`config.mk`:
```
export PLATFORM = ihp-sg13g2
export DESIGN_NAME = reg_fifo_param
export DESIGN_NICKNAME = d
export VERILOG_FILES = /design/src/rtl/reg_fifo_pkg.sv /design/src/rtl/fifo_flag_gen.sv /design/src/rtl/reg_fifo_param.sv
export SDC_FILE = /design/constraint.sdc
export NUM_CORES = 1
export LEC_CHECK = 0
export BUFFER_PORTS_ARGS = -buffer_cell sg13g2_buf_2
export CAP_MARGIN = 20
export CORE_MARGIN = 25
export CORE_UTILIZATION = 60
export CTS_CLUSTER_DIAMETER = 60
export DETAILED_ROUTE_END_ITERATION = 6
export PLACE_DENSITY = 0.81
export SETUP_SLACK_MARGIN = 0.3
export SLEW_MARGIN = 10
export SYNTH_ARGS = -nofsm -noshare
export SYNTH_HDL_FRONTEND = slang
export SYNTH_HIERARCHICAL = 1
export SYNTH_SLANG_ARGS = --single-unit
```
`constraint.sdc`:
```
create_clock -name Clock -period 2.2 [get_ports Clock]
set_input_delay 0.33 -clock Clock [delete_from_list [all_inputs] [get_ports Clock]]
set_output_delay 0.33 -clock Clock [all_outputs]
set_load 0.01 [all_outputs]
```
`src/rtl/reg_fifo_pkg.sv`:
```
// reg_fifo_pkg: shared constants (flag reset values), clog2 helper and parameter-legality check for reg_fifo_param
package reg_fifo_pkg;
  localparam logic FF_RST = 1'b0;
  localparam logic EF_RST = 1'b0;
  localparam logic AF_RST = 1'b0;
  localparam logic AE_RST = 1'b1;
  function automatic int clog2(input int v);
    int r;
    r = 0;
    while ((1 << r) < v) r = r + 1;
    return r;
  endfunction
  function automatic bit params_ok(input int width, input int depth, input int addr, input int af, input int ae);
    return width >= 1 && depth >= 2 && depth == (1 << addr) && clog2(depth) == addr &&
           af >= 1 && af <= depth && ae >= 0 && ae <= depth - 1;
  endfunction
endpackage

```
`src/rtl/fifo_flag_gen.sv`:
```
// fifo_flag_gen: registers Count/FF/EF/AF/AE from next-state pointers (in: Clock, Reset, wptr_nx, rptr_nx; out: Count, FF, EF, AF, AE)
module fifo_flag_gen
  import reg_fifo_pkg::*;
#(
  parameter int DEPTH    = 16,
  parameter int ADDR     = 4,
  parameter int AF_LEVEL = DEPTH - 2,
  parameter int AE_LEVEL = 2
) (
  input  logic            Clock,
  input  logic            Reset,
  input  logic [ADDR:0]   wptr_nx,
  input  logic [ADDR:0]   rptr_nx,
  output logic [ADDR:0]   Count,
  output logic            FF,
  output logic            EF,
  output logic            AF,
  output logic            AE
);
  localparam logic [ADDR:0] FULL_C = (ADDR + 1)'(DEPTH);
  localparam logic [ADDR:0] AF_C   = (ADDR + 1)'(AF_LEVEL);
  localparam logic [ADDR:0] AE_C   = (ADDR + 1)'(AE_LEVEL);
  logic [ADDR:0] cnt;
  assign cnt = wptr_nx - rptr_nx;
  always_ff @(posedge Clock) begin
    if (Reset) begin
      Count <= '0;
      FF    <= FF_RST;
      EF    <= EF_RST;
      AF    <= AF_RST;
      AE    <= AE_RST;
    end else begin
      Count <= cnt;
      FF    <= cnt == FULL_C;
      EF    <= cnt != '0;
      AF    <= cnt >= AF_C;
      AE    <= cnt <= AE_C;
    end
  end
endmodule

```
`src/rtl/reg_fifo_param.sv`:
```
// reg_fifo_param: register FIFO (Clock, Reset, Data/WE in; RE in, Q out; FF/EF/AF/AE/Count flags; OVF/UDF pulses), FWFT via REG_FIFO_PARAM_FWFT_EN
module reg_fifo_param
  import reg_fifo_pkg::*;
#(
  parameter int WIDTH    = 8,
  parameter int DEPTH    = 16,
  parameter int ADDR     = 4,
  parameter int AF_LEVEL = DEPTH - 2,
  parameter int AE_LEVEL = 2
) (
  input  logic             Clock,
  input  logic             Reset,
  input  logic [WIDTH-1:0] Data,
  input  logic             WE,
  input  logic             RE,
  output logic [WIDTH-1:0] Q,
  output logic             FF,
  output logic             EF,
  output logic             AF,
  output logic             AE,
  output logic [ADDR:0]    Count,
  output logic             OVF,
  output logic             UDF
);
  if (!params_ok(WIDTH, DEPTH, ADDR, AF_LEVEL, AE_LEVEL)) begin : g_bad_params
    $error("reg_fifo_param: illegal parameter combination");
  end
  logic [WIDTH-1:0] mem [DEPTH];
  logic [ADDR:0] wptr, rptr, wptr_nx, rptr_nx;
  logic rd_acc, wr_acc;
  logic [ADDR-1:0] ra;
  assign rd_acc  = RE & EF;
  assign wr_acc  = WE & (~FF | rd_acc);
  assign wptr_nx = wptr + {{ADDR{1'b0}}, wr_acc};
  assign rptr_nx = rptr + {{ADDR{1'b0}}, rd_acc};
  assign ra      = rptr[ADDR-1:0];
  always_ff @(posedge Clock) begin
    if (Reset) begin
      wptr <= '0;
      rptr <= '0;
      OVF  <= 1'b0;
      UDF  <= 1'b0;
    end else begin
      wptr <= wptr_nx;
      rptr <= rptr_nx;
      OVF  <= WE & ~wr_acc;
      UDF  <= RE & ~rd_acc;
    end
  end
  always_ff @(posedge Clock)
    if (!Reset && wr_acc) mem[wptr[ADDR-1:0]] <= Data;
`ifdef REG_FIFO_PARAM_FWFT_EN
  logic [WIDTH-1:0] q_hold;
  always_ff @(posedge Clock) q_hold <= Reset ? '0 : EF ? mem[ra] : q_hold;
  assign Q = EF ? mem[ra] : q_hold;
`else
  always_ff @(posedge Clock) Q <= Reset ? '0 : rd_acc ? mem[ra] : Q;
`endif
  fifo_flag_gen #(
    .DEPTH(DEPTH), .ADDR(ADDR), .AF_LEVEL(AF_LEVEL), .AE_LEVEL(AE_LEVEL)
  ) u_flags (
    .Clock(Clock), .Reset(Reset), .wptr_nx(wptr_nx), .rptr_nx(rptr_nx),
    .Count(Count), .FF(FF), .EF(EF), .AF(AF), .AE(AE)
  );
endmodule

```
==> results of run 1 <==
==> worst min path at each step <==
stage	slack (ns)	depth (start not counted)	end	from
CTS	0.11	3	UDF	RE
floorplan	0.29	1	UDF	u_flags/EF
global route	0.11	3	UDF	RE
finish	0.13	3	UDF	RE
detailed placement	0.28	1	UDF	u_flags/EF
global placement	0.28	1	UDF	u_flags/EF
==> what timing repair did <==
item | in CTS | in global routing
pin swaps | 1 | 12
gates resized for setup | 0 | 4
endpoints found under the setup margin | 1 | 6
setup buffers | 3 | 12
==> where the power goes <==
| group | switching [uW] | internal [uW] | total [uW] |
|---|---|---|---|
| Sequential | 128 | 4340 | 4470 |
| Combinational | 420 | 466 | 887 |
| Clock | 940 | 2160 | 3100 |
==> worst max-delay path, stage by stage, from the launching register on <==
cell      delay, ns
dfrbpq_1       0.19
and2_2         0.13
o21ai_1        0.23
nor2_2         0.10
xor2_1         0.16
nor2b_1        0.13
a221oi_1       0.18
nand3_1        0.19
xnor2_1        0.21
nor3_1         0.14
a21o_1         0.12
==> sequential cells by signal (all words and copies together) (netlist names) <==
signal	count
u_flags/Count	5
Q	8
wptr	5
mem	128
u_flags/FF	1
u_flags/AE	1
UDF	1
rptr	5
u_flags/AF	1
u_flags/EF	1
OVF	1
==> synthesized netlist by cell type, types with 2 or more instances <==
library cell	n
and3_1	2
buf_1	32
nand2_1	17
a21oi_2	2
a221oi_1	8
mux2_1	109
nor4_1	2
nand2b_1	23
and2_1	6
dfrbpq_1	157
o21ai_1	33
nor2b_1	33
buf_4	8
nand3_1	9
nand4_1	2
tiehi	2
a21oi_1	14
buf_2	12
buf_8	7
nor2_1	21
mux2_2	25
xor2_1	4
mux4_1	18
nor3_1	7
xnor2_1	15
inv_1	9
a22oi_1	15
==> per-layer routing <==
layer	global-route usage [%]	up-vias	share of wire, %
Metal5	0	-	0.085
Metal1	-	2592	-
Metal4	0.387	3	5.2
Metal2	21.0	2374	54
Metal3	12.5	144	41
==> kinds of logic (layout without fill, tap and decap cells) <==
| logic type | count (synthesis) | in the layout | share of synthesized area [%] |
|---|---|---|---|
| xor+xnor | 19 | 19 | 2.01 |
| simple gates | 130 | 130 | 8.50 |
| other cells | 2 | 157 | 0.106 |
| flops | 157 | 157 | 56.0 |
| compound gates | 73 | 73 | 5.44 |
| mux | 152 | 152 | 23.0 |
| buf+inv | 68 | 161 | 4.89 |
==> stage by stage <==
| step | setup WS (ns) | util (%) | cell area (sq um) | total power (uW) |
|---|---|---|---|---|
| floorplan | 0.375 | - | 14900 | 5130 |
| global placement | 0.228 | 67.2 | 14900 | 5310 |
| CTS | 0.331 | 74.2 | 16500 | 8450 |
| global route | 0.169 | 74.6 | 16600 | 8700 |
| finish | 0.319 | 74.6 | 16600 | 8450 |
| detailed placement | 0.128 | 67.2 | 14900 | 5350 |
==> cells in the final DEF, fill, tap and decap left out, drive strengths merged, types with 2 or more instances in the layout <==
| cell type | count |
|---|---|
| a21oi | 16 |
| a221oi | 8 |
| a22oi | 15 |
| and2 | 7 |
| and3 | 2 |
| buf | 149 |
| dfrbpq | 157 |
| inv | 12 |
| mux2 | 134 |
| mux4 | 18 |
| nand2 | 17 |
| nand2b | 24 |
| nand3 | 9 |
| nand4 | 2 |
| nor2 | 21 |
| nor2b | 33 |
| nor3 | 8 |
| nor4 | 3 |
| o21ai | 33 |
| tiehi | 157 |
| xnor2 | 15 |
| xor2 | 4 |
==> cell type report <==
class                      count  share of cell area, %
clock buffer                  49                   9.07
sequential                   157                   46.4
multi-input combinational    374                   32.3
tie                          157                   6.87
timing repair buffer         100                   4.97
inverter                       9                  0.295
clock inverter                 3                 0.0985
==> flow_metrics.env, run 1 <==
export IMPL_status="finished with violations"
export IMPL_violations="max-fanout violations"
export IMPL_max_freq_ghz=0.532
export IMPL_nWellTaps=0
export IMPL_route_vias_total=5113
export IMPL_grt_max_degree=17
export IMPL_port_buffers=30
export IMPL_tns_ns=0
export IMPL_routedWlPerCell_um=29.0
export IMPL_core_region_area_sq_um=22200
export IMPL_metal2Wirelength_um=13200
export IMPL_rsz0062_at_grt="false"
export IMPL_cts_sinks=157
export IMPL_cp_end_kind="flip-flop"
export IMPL_die_h_um=201
export IMPL_synth_yosys_warnings=4
export IMPL_crit_required_ns=2.45
export IMPL_reg2reg_from="u_flags/EF"
export IMPL_crit_arrival_ns=2.13
export IMPL_critPathLaunchType="flip-flop"
export IMPL_dr_first_iter_drc_count=289
export IMPL_layout_min_cycle_time_ns=1.88
export IMPL_crit_start="u_flags/EF"
export IMPL_wirelength_um=24600
export IMPL_grt_antenna_before_repair=0
export IMPL_cts_buffers=49
export IMPL_cts_clk_slew_worst_paths_ns=0.03
export IMPL_ant_nets=0
export IMPL_firstDrtPassIters=4
export IMPL_drive_gt1_share_pct=13.9
export IMPL_overflow=0
export IMPL_drc=0
export IMPL_synth_area_top_cells="dfrbpq_1 56%, mux2_1 14%, mux4_1 5.0%"
export IMPL_antennaDiodeCount=0
export IMPL_final_hold_viol_count=0
export IMPL_finalSetupViolCount=0
export IMPL_syn_cell_area_sq_um=13700
export IMPL_worstSetupEndpoint="u_flags/AE"
export IMPL_grt_pass1_wl_um=37100
export IMPL_grt_total_usage_pct=8.21
export IMPL_stdcell_count=849
export IMPL_yosys_area_top_type_share_pct=56.0
export IMPL_path_class="reg -> reg"
export IMPL_cts_root_buf="buf_8"
export IMPL_io_pins=31
export IMPL_drv_slew=0
export IMPL_die_area_sq_um=40500
export IMPL_synth_top_area_cell="dfrbpq_1"
export IMPL_slew_headroom_pct=80.2
export IMPL_tightest_slew_ns=0.497
export IMPL_hpwl_um=17500
export IMPL_final_nets=860
export IMPL_gp_congestion=0.451
export IMPL_syn2layout_area_growth_pct=20.8
export IMPL_worstHoldPathType="in -> reg"
export IMPL_wl_metal4_um=1280
export IMPL_dp_cells=782
export IMPL_htree_levels=5
export IMPL_grt_pass1_vias=5353
export IMPL_synth_seq_cells=157
export IMPL_avgSynthCellArea_sq_um=22.8
export IMPL_num_fill_cells=853
export IMPL_drv_fanout=1
export IMPL_p_leak_uw=0.479
export IMPL_cellPowerDensity_nw_per_um2=510
export IMPL_clk_latency_ns=0.37
export IMPL_cts_tree="built"
export IMPL_ys_seq_area_share_pct=56.0
export IMPL_register_area_sq_um=7690
export IMPL_synthFlopType="dfrbpq_1"
export IMPL_dr_wl_metal3_um=10100
export IMPL_whs_ns=0.132
export IMPL_initial_core_util_pct=61.8
export IMPL_clock_path_buffers=3
export IMPL_rr_endpoint="u_flags/AE"
export IMPL_vias_per_cell=6.02
export IMPL_reg2regPathDepth=10
export IMPL_worst_ir_drop_vdd_mv=8.14
export IMPL_r2r_slack_ns=0.32
export IMPL_multi_input_area_sq_um=5360
export IMPL_rows=39
export IMPL_syn_inst=601
export IMPL_cap_violations=0
export IMPL_ys_types=36
export IMPL_fin_skew_ns=0.00588
export IMPL_die_w_um=201
export IMPL_post_route_period_util_pct=85.5
export IMPL_postCtsHoldBufs=0
export IMPL_crit_path_max_fanout=7
(Power assumes the default switching activity.)
==> run 2, diff against run 1 <==
--- a/config.mk
+++ b/config.mk
@@ -8,10 +8,10 @@
 export BUFFER_PORTS_ARGS = -buffer_cell sg13g2_buf_2
 export CAP_MARGIN = 20
 export CORE_MARGIN = 25
-export CORE_UTILIZATION = 60
+export CORE_UTILIZATION = 55
 export CTS_CLUSTER_DIAMETER = 60
 export DETAILED_ROUTE_END_ITERATION = 6
-export PLACE_DENSITY = 0.81
+export PLACE_DENSITY = 0.78
 export SETUP_SLACK_MARGIN = 0.3
 export SLEW_MARGIN = 10
 export SYNTH_ARGS = -nofsm -noshare
==> constraint.sdc (replaced) <==
create_clock -name Clock -period 1.6 [get_ports Clock]
set_input_delay 0.24 -clock Clock [delete_from_list [all_inputs] [get_ports Clock]]
set_output_delay 0.24 -clock Clock [all_outputs]
set_load 0.01 [all_outputs]
==> run 2 against run 1 <==
Net effect: the run ends with max-fanout violations, negative setup slack unresolved; first-iteration DRC count up 11%; sequential power increased by 37%; global-route usage hardly changed; critical endpoint unchanged; highest routed layer unchanged.
==> flow_metrics.env, run 2 (same netlist as run 1, synthesis figures left out) <==
export IMPL_status="finished with violations"
export IMPL_violations="max-fanout violations, negative setup slack"
export IMPL_firstDrtPassIters=4
export IMPL_cts_tree="built"
export IMPL_die_w_um=208
export IMPL_p_total_uw=11800
export IMPL_finalSetupViolCount=6
export IMPL_worstHoldPathCells=2
export IMPL_setup_slack_ns=-0.107
export IMPL_core_region_area_sq_um=24400
export IMPL_initial_core_util_pct=56.3
export IMPL_grt_pass1_wl_um=39900
export IMPL_final_util_pct=71.0
export IMPL_antennaDiodeCount=0
export IMPL_rows=41
export IMPL_largest_reg_flops=128
export IMPL_wl_metal4_um=1400
export IMPL_drive_gt1_share_pct=19.4
export IMPL_cts_root_buf="buf_8"
export IMPL_drv_fanout=1
export IMPL_whs_ns=0.0600
export IMPL_cts_sinks=157
export IMPL_max_freq_ghz=0.586
export IMPL_gp_congestion=0.452
export IMPL_cellPowerDensity_nw_per_um2=681
export IMPL_fin_skew_ns=0.0155
export IMPL_layout_common_cells="157 x tiehi, 155 x dfrbpq_1, 109 x mux2_1, 71 x buf_1, 62 x buf_2"
export IMPL_worstHoldPathType="in -> reg"
export IMPL_layout_min_cycle_time_ns=1.71
export IMPL_routedWlPerCell_um=29.0
export IMPL_hpwl_um=18300
export IMPL_die_h_um=208
export IMPL_dr_wl_metal3_um=10500
export IMPL_reg2regPathDepth=11
export IMPL_grt_total_usage_pct=8.25
export IMPL_highest_layer="Metal5"
export IMPL_worst_ir_drop_vdd_mv=6.26
export IMPL_tightest_slew_ns=0.301
export IMPL_dr_first_iter_drc_count=320
export IMPL_post_route_period_util_pct=107
export IMPL_cap_violations=0
export IMPL_crit_required_ns=1.85
export IMPL_p_leak_uw=0.582
export IMPL_drc=0
export IMPL_io_pins=31
export IMPL_num_fill_cells=1004
export IMPL_htree_levels=5
export IMPL_layout_commonest_cell="tiehi"
export IMPL_vias_per_cell=5.98
export IMPL_overflow=0
export IMPL_die_area_sq_um=43300
export IMPL_grt_max_degree=17
export IMPL_clk_latency_ns=0.38
export IMPL_wirelength_um=26100
export IMPL_multi_input_area_sq_um=5390
export IMPL_rsz0062_at_grt="true"
export IMPL_register_area_sq_um=7690
export IMPL_clock_path_buffers=3
export IMPL_metal2Wirelength_um=14200
export IMPL_critPathLaunchType="flip-flop"
export IMPL_syn2layout_area_growth_pct=26.1
export IMPL_grt_pass1_vias=5589
export IMPL_crit_arrival_ns=1.96
export IMPL_dp_cells=832
export IMPL_postCtsHoldBufs=0
export IMPL_stdcell_count=901
export IMPL_final_nets=912
export IMPL_nWellTaps=0
export IMPL_crit_path_max_fanout=5
export IMPL_cts_clk_slew_worst_paths_ns=0.03
export IMPL_port_buffers=30
export IMPL_cts_buffers=49
export IMPL_path_class="reg -> reg"
export IMPL_slew_headroom_pct=88.0
export IMPL_grt_antenna_before_repair=0
export IMPL_ant_nets=0
export IMPL_final_hold_viol_count=0
export IMPL_route_vias_total=5385
export IMPL_drv_slew=0
export IMPL_cp_end_kind="flip-flop"
==> run 2: cell types whose count changed in the layout (fill, tap and decap cells not counted), sizes merged <==
cell	change
buf	+52
==> run 2: stage by stage <==
| stage | setup slack, ns | setup TNS [ns] | area (sq um) |
|---|---|---|---|
| global route | -0.161 | -1.05 | 17300 |
| CTS | -0.0466 | -0.191 | 17100 |
| finish | -0.107 | -0.544 | 17300 |
| floorplan | -0.127 | -0.435 | 14900 |
| global placement | -0.0962 | -0.454 | 15300 |
| detailed placement | -0.153 | -0.860 | 15300 |
==> run 2: metal layers <==
metal   vias up  track usage (%)
Metal2     2481             20.9
Metal4        2            0.678
Metal1     2697                -
Metal3      205             12.4
Metal5        -                0
==> run 2: final cells by class <==
class / instances / share of cell area (%)
clock buffer: 49 / 8.69
inverter: 9 / 0.293
multi-input combinational: 374 / 31.1
timing repair buffer: 152 / 8.76
tie: 157 / 6.58
sequential: 157 / 44.4
clock inverter: 3 / 0.0943
==> run 2: critical path, stage by stage (launching register included) <==
cell	delay [ns]
dfrbpq_2	0.18
and2_2	0.09
o21ai_1	0.15
nor2_2	0.07
xor2_1	0.15
buf_1	0.13
and2_1	0.09
a22oi_1	0.11
nand3_1	0.18
a21oi_2	0.10
xnor2_1	0.19
a21o_1	0.15
==> run 2: report_power, final <==
group	switching (uW)	total (uW)	internal (uW)
combinational	625	1350	720
sequential	170	6140	5970
clock	1330	4300	2970
total	2120	11800	9660
==> run 2: path summary, 6_finish.rpt <==
| kind | startpoint | to | slack (ns) |
|---|---|---|---|
| worst max-delay path | u_flags/EF | u_flags/AE | -0.11 |
| worst min-delay path | Reset | u_flags/Count[1] | 0.06 |
| worst min register to register | u_flags/FF | OVF | 0.30 |
| worst max register to register | u_flags/EF | u_flags/AE | -0.11 |
==> run 2: repair_timing <==
item	CTS	global route
endpoints found under the setup margin	81	120
gates cloned	0	0
gates resized for setup	48	23
pin swaps	12	7
setup buffers	10	7
